$ cat config.mk
export PLATFORM = ihp-sg13g2
export DESIGN_NAME = rst_seq
export DESIGN_NICKNAME = d
export VERILOG_FILES = /design/src/rtl/rst_seq.sv
export SDC_FILE = /design/constraint.sdc
export NUM_CORES = 1
export LEC_CHECK = 0
export ABC_AREA = 1
export BUFFER_PORTS_ARGS = -buffer_cell sg13g2_buf_2
export CAP_MARGIN = 40
export CORE_MARGIN = 20
export CORE_UTILIZATION = 55
export DETAILED_ROUTE_END_ITERATION = 16
export PLACE_DENSITY_LB_ADDON = 0.05
export SYNTH_ARGS = -nofsm -noshare
export SYNTH_HDL_FRONTEND = slang
export SYNTH_SLANG_ARGS = --single-unit
$ cat constraint.sdc
create_clock -name clk -period 1.4 [get_ports clk]
set_input_delay 0 -clock clk [delete_from_list [all_inputs] [get_ports clk]]
set_output_delay 0 -clock clk [all_outputs]
set_load 0.005 [all_outputs]
$ cat src/rtl/rst_seq.sv
// rst_seq: reset release sequencer placed downstream of the reset synchronizer.
// Releases NUM_STAGES active-low reset outputs in order 0..N-1. Each release waits
// STAGE_DLY cycles, then the stage's ready ack must arrive before the next stage
// starts its delay. A missing ack for ACK_TO cycles flags an error. A software warm
// reset request (accepted only when idle in DONE or ERR) re-asserts the outputs from
// the top stage down and then re-sequences from stage 0.
//
// Ports:
//   clk         clock
//   rst_n       asynchronous active-low reset (already synchronized upstream)
//   sw_rst_req  one-cycle warm re-sequence request, ignored while busy
//   stage_ack   per-stage ready, asynchronous, double-flopped here
//   rst_out_n   sequenced active-low resets, bit i = stage i
//   seq_done    all stages released and acknowledged
//   seq_err     ack timeout occurred
//   err_stage   stage that timed out (meaningful while seq_err=1)
//   busy        sequencing or re-asserting
//
// state     | meaning
// ----------+------------------------------------------------------------
// ST_DLY    | counting STAGE_DLY cycles before releasing the current stage
// ST_WAIT   | stage released, waiting for its synchronized ack
// ST_DONE   | every stage released and acked, idle
// ST_ERR    | ack timeout on err_stage, idle
// ST_ASSERT | warm reset: clearing outputs from the top index down to 0
module rst_seq #(
    parameter int NUM_STAGES = 4,
    parameter int CNT_W      = 8,
    parameter int STAGE_DLY  = 16,
    parameter int ACK_TO     = 255,
    parameter int STG_W      = 2
) (
    input  logic                  clk,
    input  logic                  rst_n,
    input  logic                  sw_rst_req,
    input  logic [NUM_STAGES-1:0] stage_ack,
    output logic [NUM_STAGES-1:0] rst_out_n,
    output logic                  seq_done,
    output logic                  seq_err,
    output logic [STG_W-1:0]      err_stage,
    output logic                  busy
);

    typedef enum logic [2:0] {
        ST_DLY,
        ST_WAIT,
        ST_DONE,
        ST_ERR,
        ST_ASSERT
    } state_t;

    localparam logic [CNT_W-1:0] DLY_LAST   = CNT_W'(STAGE_DLY - 1);
    // With ACK_TO=0 this wraps to all ones, but TO_EN keeps it from ever being used.
    localparam logic [CNT_W-1:0] TO_LAST    = CNT_W'(ACK_TO - 1);
    localparam bit               TO_EN      = (ACK_TO != 0);
    localparam logic [STG_W-1:0] LAST_STAGE = STG_W'(NUM_STAGES - 1);
    localparam logic [STG_W-1:0] NEXT_DOWN  = STG_W'(NUM_STAGES - 2);

    state_t                state;
    logic [STG_W-1:0]      stage;
    logic [CNT_W-1:0]      cnt;
    logic [NUM_STAGES-1:0] ack_meta;
    logic [NUM_STAGES-1:0] ack_s;

    always_ff @(posedge clk or negedge rst_n) begin
        if (!rst_n) begin
            ack_meta <= '0;
            ack_s    <= '0;
        end else begin
            ack_meta <= stage_ack;
            ack_s    <= ack_meta;
        end
    end

    always_ff @(posedge clk or negedge rst_n) begin
        if (!rst_n) begin
            state     <= ST_DLY;
            stage     <= '0;
            cnt       <= '0;
            rst_out_n <= '0;
            seq_done  <= 1'b0;
            seq_err   <= 1'b0;
            err_stage <= '0;
            busy      <= 1'b1;
        end else begin
            unique case (state)
                ST_DLY: begin
                    if (cnt == DLY_LAST) begin
                        rst_out_n[stage] <= 1'b1;
                        cnt              <= '0;
                        state            <= ST_WAIT;
                    end else begin
                        cnt <= cnt + 1'b1;
                    end
                end
                ST_WAIT: begin
                    if (ack_s[stage]) begin
                        if (stage == LAST_STAGE) begin
                            state    <= ST_DONE;
                            seq_done <= 1'b1;
                            busy     <= 1'b0;
                        end else begin
                            stage <= stage + 1'b1;
                            cnt   <= '0;
                            state <= ST_DLY;
                        end
                    end else if (TO_EN && cnt == TO_LAST) begin
                        state     <= ST_ERR;
                        seq_err   <= 1'b1;
                        err_stage <= stage;
                        busy      <= 1'b0;
                    end else begin
                        cnt <= cnt + 1'b1;
                    end
                end
                ST_DONE, ST_ERR: begin
                    // The top output is cleared on the accept edge itself, so the
                    // down-walk continues from NUM_STAGES-2.
                    if (sw_rst_req) begin
                        seq_done                  <= 1'b0;
                        seq_err                   <= 1'b0;
                        busy                      <= 1'b1;
                        rst_out_n[NUM_STAGES-1]   <= 1'b0;
                        stage                     <= NEXT_DOWN;
                        state                     <= ST_ASSERT;
                    end
                end
                ST_ASSERT: begin
                    rst_out_n[stage] <= 1'b0;
                    if (stage == '0) begin
                        cnt   <= '0;
                        state <= ST_DLY;
                    end else begin
                        stage <= stage - 1'b1;
                    end
                end
                default: begin
                    state <= ST_DLY;
                end
            endcase
        end
    end

endmodule

==> metrics.csv, run 1 <==
metric;value;unit
die_x;109.3;µm
gr-usage-metal2;0.1152;
fillers;235;
final_area;2994;µm²
fin_nets;210;
leakagePower;103.8;nW
maxSlewViolCount;0;
seq_area;1471;µm²
period_share;0.8645;
outcome;completed;
dpl_worst_slack;0.1193;ns
clockBufferDepth;2;
metal4_usage;0;
synth_compound_area_frac;0.1002;
grt_usage;0.05089;
finalSetupTns;0;ns
critPathMaxStageDelay;0.27;ns
ir_drop;8.306;mV
area_growth;13.25;%
grt_antenna_before_repair;0;
fin_util;0.6740;
place_area;2800;µm²
worst_slew_pin_slew;0.2439;ns
grt-busiest-layer;Metal2;
cts-root-buf;buf_2;
critPathSlowestCell;dfrbpq_1;
post-cts-setup-buffer-count;0;
first_pass_iters;4;
slew_headroom;0.9027;
critPathLaunchType;flop;
power_density;952.8;nW/µm²
skew;0.008457;ns
multi_input_area;1038;µm²
synth_area;2644;µm²
grt_max_degree;9;
antenna_cells;0;
synth_nets;173;
crit_required;1.51;ns
port_buffers;15;
drv_fanout;0;
wirelength;4.043;mm
rows;17;
ys_types;21;
dp_hpwl;3.044;mm
seq_area_frac_synth;0.5559;
yosysMostFrequentCell;nand2_1;
rsz0062_at_grt;false;
worstSetupPathType;flop to flop;
period_minus_slack;1.210;ns
synthFlopType;dfrbpq_1;
fin_ws;0.1897;ns
wl_per_cell;19.92;µm
vias;1136;
grt_use_metal3;0.09107;
cp_max_fo;8;
cts_tree;done;
die-area;11950;µm²
via_per_inst;5.596;
synth_common_cells;nand2_1 (32), dfrbpq_1 (30), nor2_1 (17);
synth_mux_area_frac;0;
r2r_slack;0.19;ns
grt_pass1_wl;6.674;mm
first_iter_violations;49;
finalHoldViolations;0;
taps;0;
placeableCoreArea;4442;µm²
endpoint_kind;flop;
synthSimpleGateAreaFrac;0.2649;
drc;0;
maxCapViolCount;0;
synthDominantCellAreaShare;0.5559;
cts_buffers;9;
gp_congestion;0.4966;
die_h;109.3;µm
fmax;0.8262;GHz
path_clk_slew;0.05;ns
avgSynthCellArea;15.93;µm²
synth.area.top_cells;dfrbpq_1 (56%), nand2_1 (8.8%), a21oi_1 (4.8%);
cp_data_arrival_time;1.32;ns
antenna_left;0;
grt_pass1_vias;1190;
drive_gt1_frac;0.2266;
synth_warnings;1;
yosys.area.top_type;dfrbpq_1;
overflow;0;
path_common_cell;nand2_2;
finalSetupViolations;0;
htreeDepth;3;
synth_comb_area_leader;simple AND/OR/NAND/NOR gates;
start_util;0.5952;
cts_sinks;30;
ys_seq_elements;30;
syn_inst;166;
hp-class;flop to flop;
path_cells;inv_1 -> nand3_1 -> nand2_1 -> nor2_2 -> nand2_2 -> nand2_2 -> buf_2 -> a21oi_1 -> nor2_1;
synth_xor_area_frac;0.02745;
clock_latency;0.23;ns
boundaryPins;16;
==> worst max-delay path: cells and delay by family, from the launching register on <==
family / cells / cell delay, ns
AOI/OAI and AO/OA: 1 / 0.05
and+or+nand+nor: 6 / 0.54
buffers and inverters: 2 / 0.24
DFF: 1 / 0.27
==> kinds of logic (layout without fill, tap and decap cells) <==
group / after synthesis / after routing
AOI/OAI and AO/OA: 28 / 28
DFF: 30 / 30
and+or+nand+nor: 83 / 83
buffers and inverters: 20 / 57
xor gates and xnor gates: 5 / 5
==> routing by layer <==
metal	up-vias	wire length, µm
Metal5	-	0
Metal4	0	64
Metal3	13	1976
Metal2	498	2002
Metal1	625	-
==> flip-flops by register name (all words and copies together), names as in the netlist <==
name,count
ack_meta,4
ack_s,4
busy,1
cnt,8
err_stage,2
rst_out_n,4
seq_done,1
seq_err,1
stage,2
state,3
==> cell usage in the layout, fill, tap and decap left out, drive strengths merged <==
cell,instances
nor2,24
a21o,1
nand2b,4
nand3,9
nand3b,1
o21ai,11
nor2b,2
nand2,41
a22oi,1
dlygate4sd3,6
dfrbpq,30
a21oi,15
buf,30
xor2,2
inv,21
nand4,2
xnor2,3
==> layout make-up <==
| cell class | count | area share |
|---|---|---|
| Clock buffer | 9 | 0.02727 |
| Multi-Input combinational cell | 116 | 0.3467 |
| Clock inverter | 2 | 0.003636 |
| Inverter | 19 | 0.03758 |
| Sequential cell | 30 | 0.4915 |
| Timing Repair Buffer | 27 | 0.09333 |
==> what timing repair did <==
item / 4_1_cts / 5_1_grt
resized for setup: 0 / 2
hold endpoints to repair: 9 / 0
hold buffers: 6 / 0
endpoints found under the setup margin: 0 / 4
==> path summary, 6_finish.rpt <==
| path | from | to | depth (start not counted) |
|---|---|---|---|
| setup / recovery | stage[1] | cnt[2] | 9 |
| hold / removal | ack_meta[1] | ack_s[1] | 0 |
| setup reg to reg | stage[1] | cnt[2] | 9 |
| hold reg to reg | ack_meta[1] | ack_s[1] | 0 |
| max in group asynchronous | rst_n | ack_meta[2] | 4 |
| min in group asynchronous | rst_n | seq_done | 2 |
==> where the power goes <==
group	total [W]	internal [W]	switching, W
combinational	0.000940	0.000364	0.000576
clock	0.000318	0.000130	0.000188
sequential	0.00160	0.00148	0.000118
==> metrics by stage <==
step	hold slack [ns]	std cells	power, W
final	0.1922	203	0.002853
after global routing	0.1938	203	0.003041
after CTS	0.1926	203	0.002860
after detailed placement	0.09111	186	0.002533
after global placement	0.09091	186	0.002510
after floorplan	0.03223	166	0.002308
No activity file was read; power rests on OpenSTA's default activity.
==> inputs of run 2 (changes only) <==
--- a/config.mk
+++ b/config.mk
@@ -11,6 +11,7 @@
 export CORE_MARGIN = 20
 export CORE_UTILIZATION = 55
 export DETAILED_ROUTE_END_ITERATION = 16
+export GPL_TIMING_DRIVEN = 0
 export PLACE_DENSITY_LB_ADDON = 0.05
 export SYNTH_ARGS = -nofsm -noshare
 export SYNTH_HDL_FRONTEND = slang
==> run 2 against run 1 <==
Effect of this change:
- clock power hardly changed
- die area is the same
- global-route usage rose by 0.40 points
- worst hold slack lost 0.074 ns
- combinational power rose by 12%
- first-iteration DRC count up 69%
- maximum frequency shrank 0.46%
- sequential cell count unchanged
- setup slack worse by 0.0056 ns
- utilization grew 0.86 points
- critical path type unchanged
- largest power group unchanged
==> metrics.csv, run 2 (synthesis gave the netlist of run 1 again) <==
metric;value;unit
finalSetupViolations;0;
critPathMaxStageDelay;0.24;ns
cts_sinks;30;
regMostFlops;cnt;
clock_latency;0.24;ns
crit_required;1.51;ns
area_growth;14.69;%
worst_slew_pin_slew;0.2371;ns
wirelength;4.410;mm
boundaryPins;16;
antenna_cells;0;
finalHoldViolations;0;
critPathSlowestCell;dfrbpq_1;
place_area;2823;µm²
final_area;3032;µm²
skew;0.01154;ns
rows;17;
path_buf_inv;4;
cp_data_arrival_time;1.33;ns
crit_family;buffers and inverters;
drive_gt1_frac;0.2379;
r2r_end;cnt[0];
cts_buffers;9;
gp_congestion;0.4921;
slew_headroom;0.9054;
taps;0;
cp_max_fo;8;
ir_drop;9.153;mV
first_iter_violations;83;
via_per_inst;5.694;
whs;0.1183;ns
die_x;109.3;µm
antenna_left;0;
wl_metal3;1.845;mm
placeableCoreArea;4442;µm²
fin_nets;213;
grt_usage;0.05490;
grt_pass1_vias;1197;
clockBufferDepth;2;
path_cells;inv_4 -> nand3_1 -> buf_4 -> nor2_2 -> nor2_1 -> nand2_2 -> buf_8 -> buf_2 -> o21ai_1;
cts_tree;done;
drv_fanout;0;
wl_per_cell;21.41;µm
layout_common_cells;nand2_1 (32), dfrbpq_1 (28), buf_2 (25);
finalSetupTns;0;ns
period_minus_slack;1.216;ns
regToRegStartpoint;state[2];
first_pass_iters;4;
r2r.worst_path.cells;9;
hp-class;input pin to async pin;
r2r_slack;0.18;ns
outcome;completed;
dp_hpwl;3.326;mm
power_density;982.1;nW/µm²
largest_reg_flops;8;
final_common_cell;nand2_1;
worstSetupPathType;flop to flop;
vias;1173;
metal2_length;2.394;mm
fmax;0.8225;GHz
rsz0062_at_grt;false;
grt_antenna_before_repair;0;
endpoint_kind;flop;
maxSlewViolCount;0;
port_buffers;15;
grt_pass1_wl;7.041;mm
die_h;109.3;µm
critPathLaunchType;flop;
period_share;0.8685;
maxCapViolCount;0;
path_clk_slew;0.06;ns
metal4WireLength;171;µm
drc;0;
leakagePower;105.5;nW
die-area;11950;µm²
cts-root-buf;buf_2;
overflow;0;
start_util;0.5952;
grt_max_degree;9;
htreeDepth;3;
-- run 2: cell types whose count changed in the layout (fill, tap and decap cells not counted) --
cell	change
buf_1	+2
buf_4	+1
buf_8	+1
dfrbpq_1	-1
dfrbpq_2	+1
dlygate4sd3_1	-1
-- run 2: what timing repair did --
action / in CTS / in global routing
endpoints found under the setup margin: 5 / 5
gates resized for setup: 1 / 2
hold endpoints to repair: 5 / 0
hold buffers: 5 / 0
pin swaps: 0 / 2
setup buffers: 0 / 3
cloned: 0 / 0
-- run 2: layout make-up --
class | count | area (µm²)
multi-input cells | 116 | 1038
clock buffers | 9 | 81.65
plain buffers | 1 | 23.59
inverters | 19 | 112.5
repair buffers | 29 | 292.1
clock inverters | 2 | 10.89
fillers | 214 | 1410
flip-flops and latches | 30 | 1473
-- run 2: layer usage --
layer / up-vias / track usage / share of wire
Metal1: 631 / - / -
Metal2: 511 / 0.1394 / 0.54
Metal3: 31 / 0.08692 / 0.42
Metal4: 0 / 0 / 0.039
Metal5: - / 0 / 0
-- run 2: report_power, final --
part	switching, W	internal [W]	total, W
Combinational	0.000625	0.000429	0.00105
Clock	0.000188	0.000130	0.000318
Sequential	0.000125	0.00148	0.00161
-- run 2: per-stage QoR --
stage / std cells / power (W) / setup slack, ns / utilization
2_1_floorplan: 166 / 0.002308 / 0.4140 / -
3_3_place_gp: 181 / 0.002540 / 0.2129 / 0.6258
3_5_place_dp: 187 / 0.002614 / -0.03258 / 0.6356
4_1_cts: 203 / 0.002950 / 0.02598 / 0.6752
5_1_grt: 206 / 0.003171 / 0.07473 / 0.6826
6_report: 206 / 0.002978 / 0.1841 / 0.6826
-- run 2: worst max-delay path by stage --
stage | start | end | slack, ns | cells past startpoint
final | state[2] | cnt[0] | 0.18 | 9
after global routing | stage[0] | cnt[3] | 0.07 | 10
after CTS | stage[0] | cnt[3] | 0.03 | 10
after detailed placement | stage[0] | cnt[3] | -0.03 | 10
after global placement | stage[0] | cnt[3] | 0.21 | 9
after floorplan | stage[0] | cnt[5] | 0.41 | 9
==> inputs of run 3 (changes only) <==
--- a/config.mk
+++ b/config.mk
@@ -13,6 +13,7 @@
 export DETAILED_ROUTE_END_ITERATION = 16
 export GPL_TIMING_DRIVEN = 0
 export PLACE_DENSITY_LB_ADDON = 0.05
+export REMOVE_ABC_BUFFERS = 1
 export SYNTH_ARGS = -nofsm -noshare
 export SYNTH_HDL_FRONTEND = slang
 export SYNTH_SLANG_ARGS = --single-unit
==> run 3 against run 2 <==
Effect of this change:
- sequential power is essentially flat
- sequential cell count is the same
- setup slack lost 0.018 ns
- critical endpoint is now cnt[2]
- critical path depth is the same
- cell count grew 0.49%
- utilization shrank 0.25 points
- combinational power is essentially flat
- largest power group unchanged
- non-clock buffer count grew 1
==> metrics.csv, run 3 (synthesis gave the netlist of run 1 again) <==
metric;value;unit
final_area;3021;µm²
fin_util;0.6801;
critPathLaunchType;flop;
p_sw_frac;0.3168;
dp_hpwl;3.280;mm
grt_pass1_vias;1206;
metal2_length;2.300;mm
die_h;109.3;µm
grt_usage;0.05422;
cp_max_fo;8;
power_density;975.8;nW/µm²
crit_required;1.52;ns
placeableCoreArea;4442;µm²
overflow;0;
fin_cells;207;
grt_pass1_wl;7.135;mm
sequentialPowerShare;0.543;
wl_metal3;1.931;mm
place_inst;187;
period_share;0.8816;
clockBufferDepth;2;
worst_slew_pin_slew;0.2437;ns
first_iter_violations;76;
intPower;0.002014;W
first_pass_iters;4;
slew_headroom;0.9028;
boundaryPins;16;
largest_reg_flops;8;
fin_nets;214;
power_frac_comb;0.347;
maxSlewViolCount;0;
vias;1204;
cp_data_arrival_time;1.36;ns
drive_gt1_frac;0.2271;
hp-class;input pin to async pin;
finalHoldViolations;0;
antenna_cells;0;
cts_tree;done;
cts-root-buf;buf_2;
fillers;222;
cts_buffers;9;
port_buffers;15;
p_clk_frac;0.110;
area_growth;14.28;%
place_area;2807;µm²
metal4WireLength;116;µm
cts_sinks;30;
gp_congestion;0.4915;
start_util;0.5952;
ir_drop;8.474;mV
grt_max_degree;9;
htreeDepth;3;
p_switching;0.0009339;W
die_x;109.3;µm
die-area;11950;µm²
finalSetupViolations;0;
grt_antenna_before_repair;0;
dpl_worst_slack;-0.1496;ns
wl_per_cell;21.00;µm
period_minus_slack;1.234;ns
final_common_cell;nand2_1;
outcome;completed;
multi_input_area;1038;µm²
drc;0;
whs;0.1034;ns
path_clk_slew;0.06;ns
leakagePower;106.2;nW
worstSetupPathType;flop to flop;
clock_latency;0.24;ns
layout_common_cells;nand2_1 (32), dfrbpq_1 (28), buf_2 (24);
skew;0.01308;ns
wirelength;4.348;mm
drv_fanout;0;
seq_area;1473;µm²
taps;0;
rsz0062_at_grt;false;
fin_ws;0.1658;ns
fmax;0.8102;GHz
r2r_slack;0.17;ns
maxCapViolCount;0;
rows;17;
endpoint_kind;flop;
antenna_left;0;
via_per_inst;5.816;
regMostFlops;cnt;
-- run 3: cell count changes in the layout (fill, tap and decap cells not counted), sizes merged --
cell  change
buf       +1
-- run 3: final timing paths --
kind                           endpoint         from  cells after the start
setup / recovery                 cnt[2]     state[1]                      9
hold / removal             rst_out_n[3]        rst_n                      2
setup reg to reg                 cnt[2]     state[1]                      9
hold reg to reg                ack_s[2]  ack_meta[2]                      0
max in group asynchronous   ack_meta[1]        rst_n                      3
min in group clk               ack_s[2]  ack_meta[2]                      0
-- run 3: layout make-up --
class                           count  area share
Timing Repair Buffer               31      0.1009
Inverter                           19     0.03724
Clock inverter                      2    0.003604
Multi-Input combinational cell    116      0.3435
Sequential cell                    30      0.4877
Clock buffer                        9     0.02703
-- run 3: critical path: stages, from the launching register on --
cell      delay (ns)
dfrbpq_1        0.23
inv_2           0.05
nand3_1         0.20
nor2_2          0.16
nor2_1          0.10
nand2_2         0.08
buf_4           0.14
nor2_1          0.04
nor2_1          0.07
nor2_1          0.05
-- run 3: power groups by stage --
stage                     clock [W]  sequential [W]  combinational, W
after floorplan                   0         0.00159          0.000673
final                      0.000324         0.00160           0.00102
after global placement            0         0.00160          0.000885
after detailed placement          0         0.00161          0.000951
after global routing       0.000361         0.00162           0.00115
after CTS                  0.000332         0.00160          0.000973
-- run 3: through the flow --
step                      power (W)  setup TNS, ns
after global routing       0.003136              0
final                      0.002948              0
after global placement     0.002489              0
after detailed placement   0.002564        -0.4415
after CTS                  0.002900              0
after floorplan            0.002259              0
-- run 3: repair_timing --
| item | CTS | global route |
|---|---|---|
| hold buffers | 5 | 0 |
| setup endpoints to repair | 4 | 4 |
| hold endpoints to repair | 5 | 0 |
| resized for setup | 2 | 2 |
| pin swaps | 0 | 0 |
| setup buffers | 0 | 5 |
-- run 3: routing by layer --
layer | GRT usage | share of wire | vias up
Metal5 | 0 | 0 | -
Metal1 | - | - | 636
Metal4 | 0 | 0.027 | 0
Metal3 | 0.08484 | 0.44 | 33
Metal2 | 0.1390 | 0.53 | 535
